==> src/rtl/sdram_cmd_arbiter.sv <==
// sdram_cmd_arbiter
//   Two-port arbiter in front of an SDRAM controller. After reset it runs the
//   init sequence (precharge, then load mode). It then serves requester
//   commands and periodic refreshes, one at a time. Refresh always takes
//   priority over requesters while idle.
//
// Ports
//   clk0                 sole clock, rising edge
//   reset                asynchronous, active-low reset
//   req0/req1            access request, held until the matching gnt
//   wr0/wr1              1 = write, 0 = read
//   addr0/addr1          requester address
//   gnt0/gnt1            one-cycle pulse when the controller accepts the command
//   cmack                controller command acknowledge
//   ref_ack              controller refresh acknowledge
//   nop, reada, writea, refresh, preacharge, load_mod
//                        registered command strobes (nop = none active)
//   caddr                registered address of the current command
//   ref_req              refresh pending
//   ref_miss             sticky: refresh interval expired with refresh pending
//   busy                 high in every state except IDLE
//
// Build option
//   ARB_FIXED_PRIO_EN    defined: requester 0 always wins a conflict.
//                        undefined: round-robin arbitration; port 0 wins the
//                        first conflict after reset.
module sdram_cmd_arbiter #(
  parameter int PADD_SIZE  = 24,
  parameter int REF_PERIOD = 1560
) (
  input  logic                 clk0,
  input  logic                 reset,
  input  logic                 req0,
  input  logic                 req1,
  input  logic                 wr0,
  input  logic                 wr1,
  input  logic [PADD_SIZE-1:0] addr0,
  input  logic [PADD_SIZE-1:0] addr1,
  output logic                 gnt0,
  output logic                 gnt1,
  input  logic                 cmack,
  input  logic                 ref_ack,
  output logic                 nop,
  output logic                 reada,
  output logic                 writea,
  output logic                 refresh,
  output logic                 preacharge,
  output logic                 load_mod,
  output logic [PADD_SIZE-1:0] caddr,
  output logic                 ref_req,
  output logic                 ref_miss,
  output logic                 busy
);

  localparam int TW = (REF_PERIOD > 1) ? $clog2(REF_PERIOD) : 1;
  localparam logic [TW-1:0] RELOAD = TW'(REF_PERIOD - 1);
  localparam logic [TW-1:0] ONE    = TW'(1);

  typedef enum logic [2:0] {
    ST_INIT_PRE = 3'd0,
    ST_INIT_LMR = 3'd1,
    ST_IDLE     = 3'd2,
    ST_CMD      = 3'd3,
    ST_REF      = 3'd4
  } state_t;

  state_t                 state_r, state_nxt;
  logic                   win_r, win_nxt;
  logic                   cmd_wr_r, wr_nxt;
  logic [PADD_SIZE-1:0]   caddr_r, caddr_nxt;
  logic                   gnt0_r, gnt1_r, gnt0_nxt, gnt1_nxt;
  logic                   rd_r, wa_r, rf_r, pre_r, lmr_r, nop_r, busy_r;
  logic                   rd_nxt, wa_nxt, rf_nxt, pre_nxt, lmr_nxt, nop_nxt, busy_nxt;
  logic [TW-1:0]          cnt_r;
  logic                   ref_req_r, ref_miss_r;
  logic                   sel_s;
  logic                   expire_s, ref_clear_s;

  assign gnt0       = gnt0_r;
  assign gnt1       = gnt1_r;
  assign reada      = rd_r;
  assign writea     = wa_r;
  assign refresh    = rf_r;
  assign preacharge = pre_r;
  assign load_mod   = lmr_r;
  assign nop        = nop_r;
  assign busy       = busy_r;
  assign caddr      = caddr_r;
  assign ref_req    = ref_req_r;
  assign ref_miss   = ref_miss_r;

  assign expire_s    = (cnt_r == '0);
  assign ref_clear_s = (state_r == ST_REF) && ref_ack;

`ifdef ARB_FIXED_PRIO_EN
  // Winner select: port 0 whenever it is requesting.
  always_comb begin
    if (req0) sel_s = 1'b0;
    else      sel_s = 1'b1;
  end
`else
  logic last_r;

  // Winner select: on a conflict the port not granted last time wins.
  always_comb begin
    if (req0 && req1) sel_s = ~last_r;
    else if (req0)    sel_s = 1'b0;
    else              sel_s = 1'b1;
  end

  // Last-grant pointer, updated only when a command completes.
  always_ff @(posedge clk0 or negedge reset) begin
    if (!reset)                            last_r <= 1'b1;
    else if (state_r == ST_CMD && cmack)   last_r <= win_r;
    else                                   last_r <= last_r;
  end
`endif

  // Next-state, latched command fields and next strobe values.
  always_comb begin
    state_nxt = state_r;
    win_nxt   = win_r;
    wr_nxt    = cmd_wr_r;
    caddr_nxt = caddr_r;
    gnt0_nxt  = 1'b0;
    gnt1_nxt  = 1'b0;
    case (state_r)
      ST_INIT_PRE: begin
        caddr_nxt = '0;
        // Only an ack of our own precharge strobe advances the sequence.
        if (cmack && pre_r) state_nxt = ST_INIT_LMR;
        else                state_nxt = ST_INIT_PRE;
      end
      ST_INIT_LMR: begin
        caddr_nxt = '0;
        if (cmack && lmr_r) state_nxt = ST_IDLE;
        else                state_nxt = ST_INIT_LMR;
      end
      ST_IDLE: begin
        if (ref_req_r) begin
          state_nxt = ST_REF;
        end else if (req0 || req1) begin
          state_nxt = ST_CMD;
          win_nxt   = sel_s;
          caddr_nxt = sel_s ? addr1 : addr0;
          wr_nxt    = sel_s ? wr1 : wr0;
        end else begin
          state_nxt = ST_IDLE;
        end
      end
      ST_CMD: begin
        if (cmack) begin
          state_nxt = ST_IDLE;
          gnt0_nxt  = ~win_r;
          gnt1_nxt  = win_r;
        end else begin
          state_nxt = ST_CMD;
        end
      end
      ST_REF: begin
        if (ref_ack) state_nxt = ST_IDLE;
        else         state_nxt = ST_REF;
      end
      default: begin
        state_nxt = ST_INIT_PRE;
        caddr_nxt = '0;
      end
    endcase

    // Strobes mirror the state being entered, so they appear with it.
    pre_nxt  = (state_nxt == ST_INIT_PRE);
    lmr_nxt  = (state_nxt == ST_INIT_LMR);
    rf_nxt   = (state_nxt == ST_REF);
    rd_nxt   = (state_nxt == ST_CMD) && !wr_nxt;
    wa_nxt   = (state_nxt == ST_CMD) && wr_nxt;
    nop_nxt  = ~(pre_nxt | lmr_nxt | rf_nxt | rd_nxt | wa_nxt);
    busy_nxt = (state_nxt != ST_IDLE);
  end

  // State, command fields and all registered outputs except refresh status.
  always_ff @(posedge clk0 or negedge reset) begin
    if (!reset) begin
      state_r  <= ST_INIT_PRE;
      win_r    <= 1'b0;
      cmd_wr_r <= 1'b0;
      caddr_r  <= '0;
      gnt0_r   <= 1'b0;
      gnt1_r   <= 1'b0;
      rd_r     <= 1'b0;
      wa_r     <= 1'b0;
      rf_r     <= 1'b0;
      pre_r    <= 1'b0;
      lmr_r    <= 1'b0;
      nop_r    <= 1'b1;
      busy_r   <= 1'b1;
    end else begin
      state_r  <= state_nxt;
      win_r    <= win_nxt;
      cmd_wr_r <= wr_nxt;
      caddr_r  <= caddr_nxt;
      gnt0_r   <= gnt0_nxt;
      gnt1_r   <= gnt1_nxt;
      rd_r     <= rd_nxt;
      wa_r     <= wa_nxt;
      rf_r     <= rf_nxt;
      pre_r    <= pre_nxt;
      lmr_r    <= lmr_nxt;
      nop_r    <= nop_nxt;
      busy_r   <= busy_nxt;
    end
  end

  // Free-running refresh interval timer, active in every state.
  always_ff @(posedge clk0 or negedge reset) begin
    if (!reset)        cnt_r <= RELOAD;
    else if (expire_s) cnt_r <= RELOAD;
    else               cnt_r <= cnt_r - ONE;
  end

  // Refresh request and miss flags; a new expiry beats a same-edge clear.
  always_ff @(posedge clk0 or negedge reset) begin
    if (!reset) begin
      ref_req_r  <= 1'b0;
      ref_miss_r <= 1'b0;
    end else begin
      if (expire_s)         ref_req_r <= 1'b1;
      else if (ref_clear_s) ref_req_r <= 1'b0;
      else                  ref_req_r <= ref_req_r;
      // A pending refresh served on this very edge is not a miss.
      if (expire_s && ref_req_r && !ref_clear_s) ref_miss_r <= 1'b1;
      else                                        ref_miss_r <= ref_miss_r;
    end
  end

endmodule
==> config.mk <==
export PLATFORM = asap7
export DESIGN_NAME = sdram_cmd_arbiter
export DESIGN_NICKNAME = d
export VERILOG_FILES = /design/src/rtl/sdram_cmd_arbiter.sv
export SDC_FILE = /design/constraint.sdc
export NUM_CORES = 1
export LEC_CHECK = 0
export BUFFER_PORTS_ARGS = -buffer_cell BUFx2_ASAP7_75t_R
export CORE_ASPECT_RATIO = 1.5
export CORE_UTILIZATION = 54
export CORNER = TC
export CTS_BUF_LIST = BUFx8_ASAP7_75t_R
export CTS_CLUSTER_DIAMETER = 25
export DETAILED_ROUTE_END_ITERATION = 12
export PLACE_DENSITY = 0.94
export SLEW_MARGIN = 5
export SYNTH_ARGS = -nofsm -noshare
export SYNTH_HDL_FRONTEND = slang
export SYNTH_SLANG_ARGS = --single-unit
==> constraint.sdc <==
# times in ps, capacitances in fF
create_clock -name clk0 -period 320 [get_ports clk0]
set_input_delay 16 -clock clk0 [delete_from_list [all_inputs] [get_ports clk0]]
set_output_delay 16 -clock clk0 [all_outputs]
set_load 2 [all_outputs]
== Yosys cells after proc, flatten, opt, wreduce, memory -nomap -nowiden ==
Cells that the tools add are included.
Storage, ports and cells
  register bits after elaboration: 52
  output and inout port bits: 35
  input bits: 56
Cells by class
  $add $sub $neg: 1
  bitwise operators: 9
  equality and inequality tests: 10
  reduce and logical (&&, ||, !) cells: 19
  mux-type cells: 24
Operators with widths (count)
  $mux W24: 3
  $pmux W24 S2: 1
  $mux W1: 15
  $pmux W3 S5: 1
  $logic_not A11 Y1: 1
  $mux W11: 1
  $sub A11 B1 Y11 const B: 1
  $eq A3 B2 Y1 const B: 3
  $logic_and A1 B1 Y1: 9
  $eq A3 B1 Y1 const B: 2
  $eq A3 B3 Y1 const B: 2
  $logic_not A3 Y1: 2
  $mux W3: 2
  $reduce_and A3 Y1: 2
  $not A1 Y1: 5
  $ne A2 B2 Y1 const B: 2
  $or A1 B1 Y1: 4
  $ne A3 B2 Y1 const B: 1
  $logic_not A1 Y1: 2
  $mux W2: 1
  $reduce_bool A2 Y1: 1
  $reduce_or A2 Y1: 1
  $logic_or A1 B1 Y1: 1

== Longest topological paths before layout ==
Gate-level depths: netlist (run 1).
  depth after elaboration: 11
  mapped depth: 6

== Worst setup path before layout (run 1) ==
OpenSTA, ideal clock, no wires.
  kind: flip-flop to flip-flop
  start point: register state_r[0]
  end point: register caddr_r[0] (netlist: caddr[0])
  setup time: 21.7 ps
  setup slack: 67.1 ps
  path buffers: 2
  arrival time: 231.2 ps
  stages on the path, launching flop included: 7
  period minus slack after synthesis: 252.9 ps
  data required time: 298.3 ps
  path through: DFFASRHQNx1 -> OA211x2 -> BUFx6f -> INVx1 -> AO21x2 -> BUFx3 -> AO32x1
Between the ends
  longest elaborated chain between the ends: 4
  elaborated cells between the ends (all ways): 9
RTL lines
  from (decl): line 67  | state_t state_r, state_nxt;
  from (signal assigned): line 197  | state_r <= state_nxt;
  $eq A3 B3 Y1 / $eq A3 B2 Y1 (equally long branches): line 127  | case (state_r)
  $reduce_or A2 Y1 (no line)
  $not A1 Y1 (no line)
  $reduce_and A3 Y1 (no line)
  to (signal assigned): line 200  | caddr_r <= caddr_nxt;
  to (decl): line 70  | logic [PADD_SIZE-1:0] caddr_r, caddr_nxt;
Parallel ways exist; a longest one is shown, timed or not.
A chain may end at the register's enable or synchronous reset.

== Final worst setup path (run 1) ==
  start point: register ref_req_r (netlist: ref_req)
  end point: register caddr_r[2] (netlist: caddr[2])
Between the ends
  longest elaborated chain between the ends: 2
RTL lines
  from (decl): line 75  | logic ref_req_r, ref_miss_r;
  from (signal assigned): line 228  | else ref_req_r <= ref_req_r;
  $ne A2 B2 Y1 (no line)
  $reduce_and A3 Y1 (no line)
Every way passes these cells.

==> results.yml, run 1 <==
run_status:
  outcome: "completed"
floorplanning:
  rows: 37
  die_y_um: 12.2
  ios: 91
  start_util_pct: 55.5
  fp.dieW_um: 8.80
  core_area_um2: 67.4
  die_area_um2: 107
setup_path:
  setup.worst_path.class: "flop to flop"
  cp_num_buf_inv: 1
  reg2reg_from: "ref_req"
  required_ps: 352
  end_kind: "flop"
  max_stage_delay_ps: 74
  r2r_slack_ps: 53
  reg2reg_depth: 4
  cp_max_fo: 24
  path_cells: "OA211x2 -> INVx1 -> AO21x2 -> AO32x1"
  critical-path-top-delay-family: "compound AO/OA/AOI/OAI gates"
  r2r-end: "caddr[2]"
  slowest_stage: "DFFASRHQNx1"
  start_kind: "flop"
  cp.arrival_ps: 299
  crit_cells: 4
timing:
  setup_violations: 0
  setup_tns_ps: 0
  finalHoldViolCount: 0
  worstMarginPinSlew_ps: 177
  min_period_ps: 267
  skew_ps: 3.01
  drv_slew: 0
  max_freq_ghz: 3.74
  post-route-period-util_pct: 83.6
  slew-limit-headroom_pct: 44.6
  rsz0062_at_grt: "no"
yosys:
  synth_cells: 250
  syn-cell-area_um2: 37.4
  synth_comb_area_leader: "compound AO/OA/AOI/OAI gates"
  yosysTopAreaCell: "DFFASRHQNx1"
  yosys-top-cells-count: "DFFASRHQNx1 (51), INVx1 (43), AO21x1 (30)"
  ys_ff_latch: 51
  synthArstFlopShare_pct: 100
  synthAdderAreaFrac_pct: 0
  synth_xor_area_share_pct: 3.00
  synth.area.top_cells: "DFFASRHQNx1 (52%), AO32x1 (7.5%), OA21x2 (7.4%)"
  synth.avg_cell_area_um2: 0.150
  synth_compound_area_share_pct: 26.7
  ys.flop_type: "DFFASRHQNx1"
  yosysTopAreaCellShare_pct: 51.6
  yosysWarnings: 1
  yosysMostFrequentCell: "DFFASRHQNx1"
  synth_seq_area_share_pct: 51.6
  synthSimpleGateAreaFrac_pct: 10.2
  synth_cell_types: 31
global_routing:
  grt_pass1_vias: 2837
  overflow: 0
  grt_pass1_wl_um: 1300
  grt_max_degree: 39
  track_usage_pct: 9.50
finish:
  fin_nets: 446
  final_cell_count_no_fill: 465
  fillers: 339
  diodes: 0
  area_growth_pct: 30.8
  drive_gt1_share_pct: 40.4
drt:
  drt-total-wl_um: 821
  detail_route.iter0.violations: 23
  via_per_inst: 6.37
  dr.pass1.iters: 3
  postRouteAntennaNets: 0
  drt_drc_violations_left: 0
  wire_per_inst_um: 1.77
  via_count: 2960
hold_path:
  min_to: "state_r[1]"
  worstHoldPathType: "input pin to flop"
  hold_depth: 3
  hp-start: "ref_ack"
clock_network:
  cts_made_buffers: 5
  htreeDepth: 2
  cts_setup_buffers: 0
  cts_tree: "built"
  path_clk_slew_ps: 19
  post_cts_resized: 0
  clkLatencyLatePin_ps: 50
  clockBufferDepth: 2
  cts.sinks: 51
  cts_hold_buf: 2
  clockRootBuffer: "BUFx8"
pwr:
  vdd_drop_max_uv: 4760
  leakage_nw: 34.6
  p_per_area_nw_per_um2: 11500
placed_design:
  place.gp.congestion: 0.540
  place_hpwl_um: 635
  port_buffers: 90
  place_inst: 455
run:
  cap_viol_max_count: 0
==> metrics by stage <==
stage	setup slack [ps]	area, um2	power (W)	hold slack [ps]	utilization [%]
after global placement	62.6	47.6	0.000437	43.9	70.7
after floorplan	67.1	39.6	0.000392	-10.7	-
final	52.5	49.0	0.000564	4.84	72.6
after detailed placement	54.4	47.6	0.000442	43.7	70.7
after CTS	55.5	49.0	0.000565	4.49	72.6
after global routing	46.4	49.0	0.000583	5.27	72.6
==> routing by layer <==
layer	GRT usage, %	routed length [um]	vias up
M7	0	0	-
M6	0	0	0
M5	3.98	44	0
M4	2.46	89	54
M3	20.9	437	215
M2	19.0	249	1594
M1	-	-	1097
==> layout make-up <==
type	count	area, um2	area share [%]
clock inverter	3	0.292	0.596
tie	51	2.23	4.56
sequential	51	19.3	39.5
tap	74	2.16	4.41
clock buffer	5	0.875	1.79
inverter	45	2.01	4.11
timing repair buffer	97	7.14	14.6
multi-input combinational	139	14.9	30.5
==> registers in the layout, summed over array words and instances (netlist names) <==
register    flops
busy            1
caddr          24
cmd_wr_r        1
cnt_r          11
gnt0            1
gnt1            1
last_r          1
load_mod        1
nop             1
preacharge      1
reada           1
ref_miss        1
ref_req         1
refresh         1
state_r         2
win_r           1
writea          1
==> where the power goes <==
group	switching [W]	internal (W)	total, W
combinational	0.000137	0.000103	0.000239
clock	0.0000658	0.0000589	0.000125
sequential	0.0000193	0.000181	0.000200
total	0.000222	0.000342	0.000564
==> worst register-to-register path, stage by stage (launching register included) <==
cell and delay [ps]:
DFFASRHQNx1 74, OA211x2 68, INVx1 16, AO21x2 49, AO32x1 44
==> how the worst max path moves through the flow <==
stage	end	start	slack [ps]
floorplan	caddr[0]	state_r[0]	67
global placement	caddr[22]	ref_req	63
detailed placement	caddr[3]	ref_req	54
CTS	caddr[2]	ref_req	56
global route	caddr[9]	ref_req	46
finish	caddr[2]	ref_req	53
==> cell usage in the layout, fill, tap and decap left out <==
cell type    synthesis  layout
AND2x2               9       9
AND3x1               9       9
AND4x1               4       4
AND5x1               2       2
AO21x1              30      30
AO21x2               1       1
AO31x2               1       1
AO32x1              24      24
AOI211x1             1       1
AOI21x1              4       4
AOI22x1              1       1
BUFx2               10      92
BUFx3                3       5
BUFx8                0       5
DFFASRHQNx1         51      51
INVx1               43      43
INVx2                1       1
INVx3                1       1
INVx4                0       2
INVx6                0       1
NAND2x1              5       5
NAND3x1              2       2
NOR2x1               1       1
NOR3x2               1       1
OA211x2              3       3
OA21x2              27      27
OA31x2               1       1
OAI21x1              1       1
OR2x2                1       1
OR3x1                3       3
OR4x1                1       1
TIEHIx1              1      51
XNOR2x2              7       7
==> kinds of logic after synthesis <==
group                     count (synthesis)
and+or+nand+nor                          38
DFF                                      51
AOI/OAI and AO/OA                        94
other                                     1
buffers and inverters                    59
xor gates and xnor gates                  7
Note: power is estimated with default switching activity, not from simulation.
==> run 2: changes to the inputs <==
==> constraint.sdc (replaced) <==
# times in ps, capacitances in fF
create_clock -name clk0 -period 250 [get_ports clk0]
set_input_delay 12.5 -clock clk0 [delete_from_list [all_inputs] [get_ports clk0]]
set_output_delay 12.5 -clock clk0 [all_outputs]
set_load 2 [all_outputs]
==> results.yml, run 2 (synthesis gave the netlist of run 1 again) <==
setup_path:
  end_kind: "flop"
  start_kind: "flop"
  cp_num_buf_inv: 0
  setup.worst_path.class: "flop to flop"
  r2r-end: "cnt_r[10]"
  path_cells: "AND5x1 -> AND4x1 -> AND3x1 -> XNOR2x2"
  required_ps: 284
  cp_max_fo: 6
  r2r_slack_ps: 10
  cp.arrival_ps: 273
  startpoint: "cnt_r[1]"
  critical-path-top-delay-family: "simple AND/OR/NAND/NOR gates"
  crit_cells: 4
  slowest_stage: "DFFASRHQNx1"
  max_stage_delay_ps: 66
  reg2reg_depth: 4
  reg2reg_from: "cnt_r[1]"
finish:
  final_cell_area_um2: 50.0
  final_common_cell: "BUFx2"
  fin_nets: 456
  mostFrequentLayoutCells: "BUFx2 (92), DFFASRHQNx1 (51), TIEHIx1 (51), INVx1 (43), AO21x1 (30)"
  largest_reg_flops: 24
  fillers: 315
  diodes: 0
  area_growth_pct: 33.6
  drive_gt1_share_pct: 41.9
drt:
  dr.pass1.iters: 3
  detail_route.iter0.violations: 50
  drt_drc_violations_left: 0
  wire_per_inst_um: 1.70
  via_per_inst: 6.24
  drt-total-wl_um: 807
  via_count: 2962
  postRouteAntennaNets: 0
placed_design:
  place.gp.congestion: 0.578
  dpl_cell_area_um2: 48.7
  port_buffers: 90
  place_hpwl_um: 638
clock_network:
  clockRootBuffer: "BUFx8"
  htreeDepth: 2
  cts_made_buffers: 5
  clockBufferDepth: 2
  clkLatencyLatePin_ps: 49
  cts_tree: "built"
  path_clk_slew_ps: 19
  cts.sinks: 51
  post_cts_resized: 0
floorplanning:
  core_area_um2: 67.4
  die_y_um: 12.2
  fp.dieW_um: 8.80
  rows: 37
  ios: 91
  die_area_um2: 107
  start_util_pct: 55.5
run:
  cap_viol_max_count: 0
global_routing:
  grt_pass1_wl_um: 1320
  overflow: 0
  track_usage_pct: 9.50
  grt_max_degree: 32
  grt_pass1_vias: 2931
pwr:
  leakage_nw: 36.8
  p_per_area_nw_per_um2: 14800
  vdd_drop_max_uv: 4950
timing:
  max_freq_ghz: 4.17
  min_period_ps: 240
  setup_violations: 0
  skew_ps: 2.60
  timing.hold.ws_ps: -0.104
  post-route-period-util_pct: 95.9
  slew-limit-headroom_pct: 51.6
  worstMarginPinSlew_ps: 155
  finalHoldViolCount: 2
  rsz0062_at_grt: "no"
  drv_slew: 0
run_status:
  outcome: "finished, violations left"
  violations: "hold timing"
hold_path:
  worstHoldPathType: "input pin to asynchronous set/reset pin"
-- run 2: cell count changes in the layout (fill, tap and decap cells not counted), sizes merged --
cell / previous run / this run
BUF: 102 / 112
-- run 2: power breakdown --
group | leakage [nW] | switching (W) | total, W | internal (W)
clock | 1.55 | 0.0000842 | 0.000160 | 0.0000753
sequential | 8.20 | 0.0000196 | 0.000251 | 0.000231
combinational | 27.0 | 0.000184 | 0.000331 | 0.000147
-- run 2: layer usage --
metal | share of wire, % | up-vias | GRT usage, % | routed length, um
M1 | - | 1117 | - | -
M2 | 29 | 1560 | 19.3 | 236
M3 | 53 | 237 | 20.6 | 431
M4 | 12 | 48 | 2.73 | 96
M5 | 5.3 | 0 | 3.74 | 43
M6 | 0 | 0 | 0 | 0
M7 | 0 | - | 0 | 0
-- run 2: worst max-delay path by stage --
stage,endpoint,slack [ps]
2_1_floorplan,writea,-3
3_3_place_gp,cnt_r[10],19
3_5_place_dp,cnt_r[10],14
4_1_cts,cnt_r[10],12
5_1_grt,cnt_r[10],4
6_report,cnt_r[10],10
-- run 2: final cells by class --
type	count	area, um2	area share, %
clock buffers	5	0.875	1.75
clock inverters	3	0.292	0.583
inverters	45	2.01	4.02
multi-input cells	139	14.9	29.8
flip-flops and latches	51	19.3	38.7
well taps	74	2.16	4.31
tie cells	51	2.23	4.46
repair buffers	107	8.19	16.4
-- run 2: worst reg2reg max path, stage delays in order (launching register included) --
cell	delay, ps
DFFASRHQNx1	66
AND5x1	50
AND4x1	51
AND3x1	32
XNOR2x2	25
-- run 2: per-stage QoR --
stage	cells	setup WS (ps)	total power (W)	util, %	TNS [ps]
finish	475	10.3	0.000742	74.2	0
CTS	475	11.8	0.000743	74.2	0
detailed placement	465	14.2	0.000585	72.2	0
floorplan	300	-2.81	0.000506	-	-42.1
global route	475	4.13	0.000766	74.2	0
global placement	465	18.6	0.000579	72.2	0
-- run 2: repair_timing --
action	in CTS	in global routing
hold endpoints to repair	22	0
hold buffers	2	0
setup buffers	0	0
==> run 3: changes to the inputs <==
--- a/config.mk
+++ b/config.mk
@@ -6,13 +6,15 @@
 export NUM_CORES = 1
 export LEC_CHECK = 0
 export BUFFER_PORTS_ARGS = -buffer_cell BUFx2_ASAP7_75t_R
+export CELL_PAD_IN_SITES_DETAIL_PLACEMENT = 1
+export CELL_PAD_IN_SITES_GLOBAL_PLACEMENT = 1
 export CORE_ASPECT_RATIO = 1.5
-export CORE_UTILIZATION = 54
+export CORE_UTILIZATION = 42
 export CORNER = TC
 export CTS_BUF_LIST = BUFx8_ASAP7_75t_R
 export CTS_CLUSTER_DIAMETER = 25
 export DETAILED_ROUTE_END_ITERATION = 12
-export PLACE_DENSITY = 0.94
+export PLACE_DENSITY = 0.93
 export SLEW_MARGIN = 5
 export SYNTH_ARGS = -nofsm -noshare
 export SYNTH_HDL_FRONTEND = slang
==> results.yml, run 3 (synthesis gave the netlist of run 1 again) <==
floorplanning:
  die_y_um: 13.6
  fp.dieW_um: 9.71
  rows: 42
  start_util_pct: 43.1
  die_area_um2: 132
  ios: 91
  core_area_um2: 87.0
drt:
  wire_per_inst_um: 1.85
  drt_drc_violations_left: 0
  drt-total-wl_um: 896
  via_per_inst: 6.14
  detail_route.iter0.violations: 41
  postRouteAntennaNets: 0
  via_count: 2979
  dr.pass1.iters: 6
placed_design:
  port_buffers: 90
  place_hpwl_um: 692
  place_inst: 472
  place.gp.congestion: 0.525
  dpl_cell_area_um2: 48.6
setup_path:
  setup.worst_path.class: "flop to flop"
  required_ps: 282
  cp_max_fo: 6
  start_kind: "flop"
  cp.arrival_ps: 273
  end_kind: "flop"
timing:
  setup_violations: 0
  worstMarginPinSlew_ps: 114
  min_period_ps: 242
  drv_slew: 0
  rsz0062_at_grt: "no"
  finalHoldViolCount: 0
  post-route-period-util_pct: 96.7
  timing.hold.ws_ps: 1.55
  skew_ps: 2.65
  max_freq_ghz: 4.14
  setup_tns_ps: 0
  slew-limit-headroom_pct: 64.5
finish:
  final_util_pct: 57.7
  drive_gt1_share_pct: 41.9
  final_cell_area_um2: 50.2
  final_cell_count_no_fill: 485
  mostFrequentLayoutCells: "BUFx2 (94), DFFASRHQNx1 (51), TIEHIx1 (51), INVx1 (43), AO21x1 (30)"
  multi_input_comb_area_um2: 15.0
  largest_reg_flops: 24
  diodes: 0
  final_common_cell: "BUFx2"
  regArea_um2: 19.3
  fillers: 661
  area_growth_pct: 34.0
  fin_nets: 457
clock_network:
  cts_made_buffers: 5
  clockRootBuffer: "BUFx8"
  cts.sinks: 51
  clockBufferDepth: 2
  clkLatencyLatePin_ps: 49
  htreeDepth: 2
  path_clk_slew_ps: 18
  cts_tree: "built"
pwr:
  pwr-share-comb_pct: 44.4
  p_switching_w: 0.000278
  p_seq_share_pct: 34.3
  internal-power_w: 0.000456
  clkPwrFrac_pct: 21.2
  p_per_area_nw_per_um2: 14600
  vdd_drop_max_uv: 4690
  switching_share_pct: 37.9
  leakage_nw: 36.4
global_routing:
  grt_pass1_wl_um: 1410
  track_usage_pct: 8.32
  grt_pass1_vias: 2919
  grt_max_degree: 26
  overflow: 0
run:
  cap_viol_max_count: 0
hold_path:
  worstHoldPathType: "input pin to flop"
run_status:
  outcome: "completed"
run 3: critical path: stages (launching register included):
cell and delay [ps]:
DFFASRHQNx1 65, AND5x1 51, AND4x1 52, AND3x1 32, XNOR2x2 24
run 3: final cells by class:
class | count | area share, %
clock buffers | 6 | 2.09
clock inverters | 1 | 0.116
inverters | 45 | 4.01
multi-input cells | 139 | 29.8
flip-flops and latches | 51 | 38.5
well taps | 84 | 4.88
tie cells | 51 | 4.45
repair buffers | 108 | 16.1
run 3: stage by stage:
stage,worst slack [ps],total power (W)
floorplan,-2.81,0.000506
global placement,4.60,0.000570
detailed placement,-0.185,0.000575
CTS,7.42,0.000733
global route,0.436,0.000760
finish,8.26,0.000734
run 3: routing by layer:
metal,track usage [%],vias up,wire [um]
M6,0,0,0
M2,17.3,1608,316
M1,-,1118,-
M5,2.82,0,38
M4,2.42,49,73
M3,18.0,204,467
M7,0,-,0
run 3: timing repair:
| item | in CTS | in global routing |
|---|---|---|
| resized for setup | 1 | 0 |
| hold buffers | 4 | 0 |
| setup endpoints to repair | 1 | 8 |
| setup buffers | 0 | 2 |
| endpoints found under the hold margin | 16 | 0 |
run 3: power groups by stage:
| stage | Sequential, W | Clock [W] | Combinational, W |
|---|---|---|---|
| 3_5_place_dp | 0.000257 | 0 | 0.000318 |
| 2_1_floorplan | 0.000259 | 0 | 0.000247 |
| 5_1_grt | 0.000254 | 0.000165 | 0.000341 |
| 6_report | 0.000252 | 0.000156 | 0.000326 |
| 3_3_place_gp | 0.000256 | 0 | 0.000314 |
| 4_1_cts | 0.000253 | 0.000159 | 0.000321 |
run 3: path summary, 6_finish.rpt:
path | start | to | slack, ps | depth (start not counted)
max in group asynchronous | reset | caddr[8] | 160 | 4
setup / recovery | cnt_r[1] | cnt_r[10] | 8 | 4
setup reg to reg | cnt_r[1] | cnt_r[10] | 8 | 4
min in group asynchronous | reset | cnt_r[3] | 11 | 3
hold / removal | ref_ack | load_mod | 2 | 3
hold reg to reg | ref_miss | ref_miss | 57 | 1
